==> src/rtl/reg_scoreboard_if.sv <==
// reg_scoreboard_if: decode-stage hazard inputs and shadow-pipeline outputs of the register scoreboard
interface reg_scoreboard_if;
   logic       advance;
   logic       flush;
   logic       id_valid;
   logic       id_reg_write;
   logic       id_mem_read;
   logic [2:0] id_dest;
   logic       id_use_sr1;
   logic       id_use_sr2;
   logic [2:0] id_sr1;
   logic [2:0] id_sr2;
   logic       stall_id;
   logic [7:0] pending;
   logic [2:0] ex_dest;
   logic [2:0] mem_dest;
   logic [2:0] wb_dest;
   logic       ex_wr;
   logic       mem_wr;
   logic       wb_wr;
   modport master (
      output advance, flush, id_valid, id_reg_write, id_mem_read, id_dest,
             id_use_sr1, id_use_sr2, id_sr1, id_sr2,
      input  stall_id, pending, ex_dest, mem_dest, wb_dest, ex_wr, mem_wr, wb_wr
   );
   modport slave (
      input  advance, flush, id_valid, id_reg_write, id_mem_read, id_dest,
             id_use_sr1, id_use_sr2, id_sr1, id_sr2,
      output stall_id, pending, ex_dest, mem_dest, wb_dest, ex_wr, mem_wr, wb_wr
   );
endinterface

==> src/rtl/reg_scoreboard.sv <==
// reg_scoreboard: shadows EX/MEM/WB destinations, counts pending writes per register, raises the load-use stall
module reg_scoreboard (
   input logic clk,
   input logic reset,
   reg_scoreboard_if.slave bus
);
   typedef struct packed {
      logic       valid;
      logic       reg_write;
      logic       mem_read;
      logic [2:0] dest;
   } slot_t;
   slot_t ex_q, mem_q, wb_q, id_s;
   logic [1:0] count [8];
   logic [3:0] nxt [8];
   logic load_use;
   always_comb begin
      load_use = ex_q.valid & ex_q.reg_write & ex_q.mem_read & bus.id_valid &
                 ((bus.id_use_sr1 & (bus.id_sr1 == ex_q.dest)) | (bus.id_use_sr2 & (bus.id_sr2 == ex_q.dest)));
      bus.stall_id = load_use & ~bus.flush;
      // bubbles are all-zero so debug dest outputs read 0 for empty slots
      id_s = (bus.id_valid & ~bus.stall_id) ? {1'b1, bus.id_reg_write, bus.id_mem_read, bus.id_dest} : '0;
      for (int r = 0; r < 8; r++) begin
         nxt[r] = {2'b00, count[r]}
                + 4'(~bus.flush & id_s.valid & id_s.reg_write & (id_s.dest == 3'(r)))
                - 4'(wb_q.valid & wb_q.reg_write & (wb_q.dest == 3'(r)))
                - 4'(bus.flush & ex_q.valid & ex_q.reg_write & (ex_q.dest == 3'(r)));
         bus.pending[r] = count[r] != 2'd0;
      end
   end
   assign bus.ex_dest  = ex_q.dest;
   assign bus.mem_dest = mem_q.dest;
   assign bus.wb_dest  = wb_q.dest;
   assign bus.ex_wr    = ex_q.valid & ex_q.reg_write;
   assign bus.mem_wr   = mem_q.valid & mem_q.reg_write;
   assign bus.wb_wr    = wb_q.valid & wb_q.reg_write;
   always_ff @(posedge clk) begin
      if (reset) begin
         ex_q  <= '0;
         mem_q <= '0;
         wb_q  <= '0;
         count <= '{default: 2'd0};
      end else if (bus.advance) begin
         wb_q  <= mem_q;
         mem_q <= bus.flush ? '0 : ex_q;
         ex_q  <= bus.flush ? '0 : id_s;
         for (int r = 0; r < 8; r++) begin
            assert (nxt[r] <= 4'd3);
            count[r] <= nxt[r][1:0];
         end
      end
   end
endmodule

==> src/flat_wrapper.sv <==
// flat-port wrapper written by rule: the top's interface ports become plain ports
module reg_scoreboard_flat 
  (clk, reset, bus_advance, bus_flush, bus_id_valid, bus_id_reg_write, bus_id_mem_read, bus_id_dest, bus_id_use_sr1, bus_id_use_sr2, bus_id_sr1, bus_id_sr2, bus_stall_id, bus_pending, bus_ex_dest, bus_mem_dest, bus_wb_dest, bus_ex_wr, bus_mem_wr, bus_wb_wr);
  reg_scoreboard_if bus_i ();
  input logic clk;
  input logic reset;
  input wire logic [$bits(bus_i.advance)-1:0] bus_advance;
  input wire logic [$bits(bus_i.flush)-1:0] bus_flush;
  input wire logic [$bits(bus_i.id_valid)-1:0] bus_id_valid;
  input wire logic [$bits(bus_i.id_reg_write)-1:0] bus_id_reg_write;
  input wire logic [$bits(bus_i.id_mem_read)-1:0] bus_id_mem_read;
  input wire logic [$bits(bus_i.id_dest)-1:0] bus_id_dest;
  input wire logic [$bits(bus_i.id_use_sr1)-1:0] bus_id_use_sr1;
  input wire logic [$bits(bus_i.id_use_sr2)-1:0] bus_id_use_sr2;
  input wire logic [$bits(bus_i.id_sr1)-1:0] bus_id_sr1;
  input wire logic [$bits(bus_i.id_sr2)-1:0] bus_id_sr2;
  output wire logic [$bits(bus_i.stall_id)-1:0] bus_stall_id;
  output wire logic [$bits(bus_i.pending)-1:0] bus_pending;
  output wire logic [$bits(bus_i.ex_dest)-1:0] bus_ex_dest;
  output wire logic [$bits(bus_i.mem_dest)-1:0] bus_mem_dest;
  output wire logic [$bits(bus_i.wb_dest)-1:0] bus_wb_dest;
  output wire logic [$bits(bus_i.ex_wr)-1:0] bus_ex_wr;
  output wire logic [$bits(bus_i.mem_wr)-1:0] bus_mem_wr;
  output wire logic [$bits(bus_i.wb_wr)-1:0] bus_wb_wr;
  assign bus_i.advance = bus_advance;
  assign bus_i.flush = bus_flush;
  assign bus_i.id_valid = bus_id_valid;
  assign bus_i.id_reg_write = bus_id_reg_write;
  assign bus_i.id_mem_read = bus_id_mem_read;
  assign bus_i.id_dest = bus_id_dest;
  assign bus_i.id_use_sr1 = bus_id_use_sr1;
  assign bus_i.id_use_sr2 = bus_id_use_sr2;
  assign bus_i.id_sr1 = bus_id_sr1;
  assign bus_i.id_sr2 = bus_id_sr2;
  assign bus_stall_id = bus_i.stall_id;
  assign bus_pending = bus_i.pending;
  assign bus_ex_dest = bus_i.ex_dest;
  assign bus_mem_dest = bus_i.mem_dest;
  assign bus_wb_dest = bus_i.wb_dest;
  assign bus_ex_wr = bus_i.ex_wr;
  assign bus_mem_wr = bus_i.mem_wr;
  assign bus_wb_wr = bus_i.wb_wr;
  reg_scoreboard u_core (.clk(clk), .reset(reset), .bus(bus_i));
endmodule
==> config.mk <==
export PLATFORM = asap7
export DESIGN_NAME = reg_scoreboard_flat
export DESIGN_NICKNAME = d
export VERILOG_FILES = /design/src/rtl/reg_scoreboard_if.sv /design/src/rtl/reg_scoreboard.sv /design/src/flat_wrapper.sv
export SDC_FILE = /design/constraint.sdc
export NUM_CORES = 1
export LEC_CHECK = 0
export ABC_AREA = 1
export BUFFER_PORTS_ARGS = -buffer_cell BUFx4_ASAP7_75t_R
export CORE_ASPECT_RATIO = 1.75
export CORE_MARGIN = 1.5
export CORE_UTILIZATION = 60
export CORNER = BC
export DETAILED_ROUTE_END_ITERATION = 8
export PLACE_DENSITY = 0.9
export SETUP_SLACK_MARGIN = 20.0
export SLEW_MARGIN = 20
export SYNTH_ARGS = -nofsm -noshare
export SYNTH_HDL_FRONTEND = slang
export SYNTH_SLANG_ARGS = --single-unit
==> constraint.sdc <==
# times in ps, capacitances in fF
create_clock -name clk -period 800 [get_ports clk]
set_input_delay 120 -clock clk [delete_from_list [all_inputs] [get_ports clk]]
set_output_delay 120 -clock clk [all_outputs]
set_load 10 [all_outputs]
==> results of run 1 <==
-- report_power, final --
part	internal [uW]	switching, uW	leakage [uW]
registers	61.8	2.01	0.00524
clock network	34.1	23.4	0.000951
logic	11.4	16.4	0.0189
total	107	41.8	0.0251
-- per-layer routing --
metal / track usage, % / part of all wire, %
M7: 0 / 0
M6: 0 / 0
M5: 2.94 / 5.4
M4: 2.00 / 7.0
M3: 16.5 / 58
M2: 11.7 / 30
-- final cells by class --
type	instances	share of cell area [%]
Multi-Input combinational cell	187	52.1
Sequential cell	32	23.4
Timing Repair Buffer	40	10.7
Inverter	50	5.77
Tap cell	72	5.26
Clock buffer	7	2.59
Clock inverter	1	0.182
-- synth_stat cells (7+ instances only) --
cell and instances:
INVx1 48, DFFHQNx1 32, OA21x2 27, NAND2x1 25, AND3x1 22, NOR2x1 21, AOI21x1 18, BUFx2 18
OAI21x1 11, AO21x1 9, FAx1 8, OR3x1 8, NAND3x1 7
-- critical path, cell delays in order --
cell and delay (ps):
BUFx4 18, INVx1 8, NAND2x1 8, AOI21x1 11
NAND2x1 8, NAND2x1 11, AOI21x1 27, NAND3x1 31
NOR2x1 19, FAx1 65, NOR2x1 21, OAI21x1 10
AO21x1 21, AOI21x1 10, OA21x2 17
-- sequential cells by signal, indices dropped and copies added, names as in the netlist --
| signal | flops |
|---|---|
| u_core.count | 16 |
| u_core.bus.ex_dest | 3 |
| u_core.bus.mem_dest | 3 |
| u_core.bus.wb_dest | 3 |
| u_core.ex_q | 3 |
| u_core.mem_q | 2 |
| u_core.wb_q | 2 |
-- logic make-up after synthesis --
group,after synthesis,synth area share [%]
AND/OR/NAND/NOR,98,28.5
flip-flops,32,27.2
XOR/XNOR,11,5.35
AO/OA/AOI/OAI,70,22.0
buffers and inverters,71,12.1
adder cells (fa/ha/maj),8,4.76
-- per-stage QoR --
step / hold WS [ps] / instance area, um^2
after floorplan: 38.0 / 34.3
after global placement: 39.2 / 38.4
after detailed placement: 39.1 / 38.4
after CTS: 39.8 / 39.5
after global routing: 41.2 / 39.9
final: 40.1 / 39.9
-- final timing paths --
kind	cells past startpoint	from	endpoint	slack, ps
worst max-delay path	15	bus_id_sr1[2]	u_core.count[7]$_SDFFE_PP0P_	425
worst min-delay path	1	u_core.mem_q[5]$_SDFFE_PP0P_	u_core.wb_q[5]$_SDFFE_PP0P_	40
worst max register to register	13	u_core.bus.ex_dest[2]$_SDFFE_PP0P_	u_core.count[7]$_SDFFE_PP0P_	432
worst min register to register	1	u_core.mem_q[5]$_SDFFE_PP0P_	u_core.wb_q[5]$_SDFFE_PP0P_	40
==> reports/metrics.yaml, run 1 <==
synth_top_cell_by_area: "DFFHQNx1"
wl_per_cell_um: 1.61
synth_area_leaders: "DFFHQNx1 (27%), OA21x2 (8.0%), NAND2x1 (6.4%)"
multi_input_area_um2: 20.8
pin_count: 39
post-route-period-util_pct: 46.9
setup_violations: 0
required_ps: 831
gp_congestion: 0.530
row_count: 36
slew_violations: 0
crit_fanout: 7
final_antenna_net_count: 0
power-per-cell-area_nw_per_um2: 3730
drc_errors: 0
synth-async-reset-ratio_pct: 0
fin_setup_tns_ps: 0
grt_use_total_pct: 6.92
p_leak_uw: 0.0251
die_h_um: 13.0
post-route-min-period_ps: 375
htree_num_levels: 2
ctsLongestPathBuffers: 2
preCtsSetupSlack_ps: 385
nFillCells: 296
wl_m2_um: 186
wl_m3_um: 361
syn_area_um2: 34.3
final_cell_mix: "INVx1 (48), BUFx4 (38), DFFHQNx1 (32)"
m4_length_um: 44
clock_sinks: 32
ir_worst_vdd_v: 0.00277
slew_headroom_pct: 67.9
clkTransAtPathRegs_ps: 25
drt-pass1-iter-count: 2
worst_pin_slew_ps: 103
grt_pass1_wl_um: 1030
die_w_um: 8.72
post_cts_resized: 0
setup_slack_ps: 425
rsz0062_at_grt: "false"
grt_max_degree: 39
power_uw: 149
start_util_pct: 62.3
finClkSkew_ps: 3.26
path_class: "in2reg"
vias_per_cell: 6.10
finalHoldViolations: 0
final_cell_count_no_fill: 389
outcome: "complete, no violations"
gr-total-overflow: 0
startpoint_type: "input port"
num_antenna_cells: 0
hp-class: "reg2reg"
synth_fp_nets: 316
regArea_um2: 9.33
postCtsSetupRepairBufs: 0
synth_ff_type: "DFFHQNx1"
worstSetupEndpointType: "flip-flop"
port_buffers: 38
num-nets-final: 342
synthCells: 290
drt-initial-drc-count: 45
ys_warn_count: 1
mostFrequentLayoutCell: "INVx1"
drive_gt1_share_pct: 30.9
core_um2: 55.1
first_global_vias: 2375
fmax_mhz: 2670
clk_latency_ps: 39
area_growth_pct: 16.4
numCtsBuffers: 5
wirelength_um: 625
dieArea_um2: 113
ys_seq_elements: 32
placedCellCount: 379
syn_avg_cell_area_um2: 0.118
dp_hpwl_um: 502
maxCapViolations: 0
yosys.area.top_type_share_pct: 27.2
via_count: 2373
synth_cell_type_count: 26
cts_tree: "built"
hold_buffers: 0
worstPathArrival_ps: 406
post-route-util_pct: 72.5
clock-root-buffer: "BUFx2"
ys_seq_area_share_pct: 27.2
(Power assumes the default switching activity.)
==> inputs of run 2 (changes only) <==
--- a/config.mk
+++ b/config.mk
@@ -9,10 +9,10 @@
 export BUFFER_PORTS_ARGS = -buffer_cell BUFx4_ASAP7_75t_R
 export CORE_ASPECT_RATIO = 1.75
 export CORE_MARGIN = 1.5
-export CORE_UTILIZATION = 60
+export CORE_UTILIZATION = 52
 export CORNER = BC
 export DETAILED_ROUTE_END_ITERATION = 8
-export PLACE_DENSITY = 0.9
+export PLACE_DENSITY = 0.84
 export SETUP_SLACK_MARGIN = 20.0
 export SLEW_MARGIN = 20
 export SYNTH_ARGS = -nofsm -noshare
==> constraint.sdc (replaced) <==
# times in ps, capacitances in fF
create_clock -name clk -period 329 [get_ports clk]
set_input_delay 49.35 -clock clk [delete_from_list [all_inputs] [get_ports clk]]
set_output_delay 49.35 -clock clk [all_outputs]
set_load 10 [all_outputs]
==> reports/metrics.yaml, run 2 (synthesized netlist as in run 1, its figures left out) <==
m4_length_um: 44  # unchanged
die_h_um: 13.7  # +5.7%
place_area_um2: 39.5  # +2.7%
pin_count: 39  # unchanged
clock-root-buffer: "BUFx2"
worstSetupEndpointType: "flip-flop"
row_count: 39  # +8.3%
use_m3_pct: 14.8  # -1.7 points
port_buffers: 38  # unchanged
area_growth_pct: 20.0
clock_sinks: 32  # unchanged
finClkSkew_ps: 2.63  # -0.628 ps
ir_worst_vdd_v: 0.00302  # +9.3%
startpoint_type: "flip-flop"
crit_fanout: 8  # +1
cts_tree: "built"
nFillCells: 355  # +20%
drt-pass1-iter-count: 3  # +1
wl_per_cell_um: 1.47  # -8.4%
final_cell_mix: "INVx1 (48), BUFx4 (38), DFFHQNx1 (30)"
required_ps: 360  # -470 ps
core_um2: 64.3  # +17%
ctsLongestPathBuffers: 2  # unchanged
hold_slack_ps: 27.9  # -12.2 ps
outcome: "complete, no violations"
p_leak_uw: 0.0269  # +7.4%
hp-class: "in2reg"
gr-total-overflow: 0  # unchanged
fin_area_um2: 41.2  # +3.1%
wl_m2_um: 186  # unchanged
grt_use_m2_pct: 10.1  # -1.6 points
gr-max-usage-layer: "M3"
die_w_um: 9.14  # +4.9%
setup_slack_ps: 25.3  # -400 ps
via_count: 2352  # -0.88%
path_class: "reg2reg"
wirelength_um: 605  # -3.2%
wl_m3_um: 353  # -2.2%
htree_num_levels: 2  # unchanged
finalHoldViolations: 0  # unchanged
worst_pin_slew_ps: 103  # +0.566 ps
vias_per_cell: 5.72  # -6.2%
setup_violations: 0  # unchanged
num_antenna_cells: 0  # unchanged
preCtsSetupSlack_ps: 8.44  # -376 ps
num-nets-final: 358  # +4.7%
clk_latency_ps: 38  # about the same
drt-initial-drc-count: 30  # -33%
power-per-cell-area_nw_per_um2: 7640  # +100%
rsz0062_at_grt: "true"
regArea_um2: 9.36  # +0.31%
fin_setup_tns_ps: 0  # unchanged
maxCapViolations: 0  # unchanged
start_util_pct: 53.4  # -8.9 points
dieArea_um2: 126  # +11%
post-route-util_pct: 64.1  # -8.4 points
regMostFlops: "u_core.count"
use_m4_pct: 2.29  # +0.29 points
grt_pass1_wl_um: 1030  # about the same
post-route-period-util_pct: 92.3
slew_violations: 0  # unchanged
first_global_vias: 2359  # -0.67%
drc_errors: 0  # unchanged
clkTransAtPathRegs_ps: 23  # -2 ps
grt_max_degree: 22  # -44%
rr_worst_depth: 15  # +2
mostFrequentLayoutCell: "INVx1"
grt_use_total_pct: 6.21  # -0.71 points
worstPathArrival_ps: 335  # -71 ps
drive_gt1_share_pct: 35.4  # +4.5 points
whs_path_depth: 2  # +1
largest_reg_flops: 16  # unchanged
slew_headroom_pct: 67.7  # -0.18 points
gp_congestion: 0.532  # +0.45%
final_antenna_net_count: 0  # unchanged
multi_input_area_um2: 20.9  # +0.56%
post-route-min-period_ps: 304
fmax_mhz: 3290
dp_hpwl_um: 504  # +0.38%
numCtsBuffers: 5  # unchanged
[run 2: cell type report]
cell class                      count  share of cell area, %
Timing Repair Buffer               56                   13.7
Clock buffer                        7                   1.45
Clock inverter                      1                  0.177
Multi-Input combinational cell    187                   50.8
Sequential cell                    32                   22.7
Inverter                           50                   5.59
Tap cell                           78                   5.52
[run 2: path summary, 6_finish.rpt]
kind                                 startpoint                           end  slack (ps)
max          u_core.bus.ex_dest[2]$_SDFFE_PP0P_  u_core.count[1]$_SDFFE_PP0P_          25
min                                       reset   u_core.ex_q[5]$_SDFFE_PP0P_          28
max reg2reg  u_core.bus.ex_dest[2]$_SDFFE_PP0P_  u_core.count[1]$_SDFFE_PP0P_          25
min reg2reg        u_core.mem_q[5]$_SDFFE_PP0P_   u_core.wb_q[5]$_SDFFE_PP0P_          40
[run 2: what timing repair did]
item	4_1_cts	5_1_grt
hold buffers	0	0
endpoints found under the setup margin	8	8
pin swaps	6	21
gates resized for setup	3	2
setup buffers	5	5
[run 2: where the power goes]
part           internal (uW)  total (uW)  switching (uW)
Combinational           29.1        70.0            40.8
Clock                   36.6        89.9            53.2
Sequential               150         155            4.34
Total                    216         314            98.4
[run 2: critical path: stages (launching register included)]
cell and delay, ps:
DFFHQNx1 42, BUFx6f 19, XOR2x2 27, NAND2x1 7
NOR2x1 9, OAI21x1 13, NAND3x1 20, NOR2x1 20
NAND2x1 17, FAx1 33, INVx1 14, NOR2x1 12
AOI21x1 10, OA21x2 19, OA21x2 16, OA21x2 15
[run 2: metal layers]
metal | share of wire, % | up-vias
M1 | - | 982
M2 | 31 | 1266
M3 | 58 | 85
M4 | 7.3 | 19
M5 | 3.3 | 0
M6 | 0 | 0
M7 | 0 | -
[run 2: through the flow]
step	std cells	power, uW
2_1_floorplan	290	212
3_3_place_gp	393	228
3_5_place_dp	393	229
4_1_cts	406	316
5_1_grt	411	323
6_report	411	314
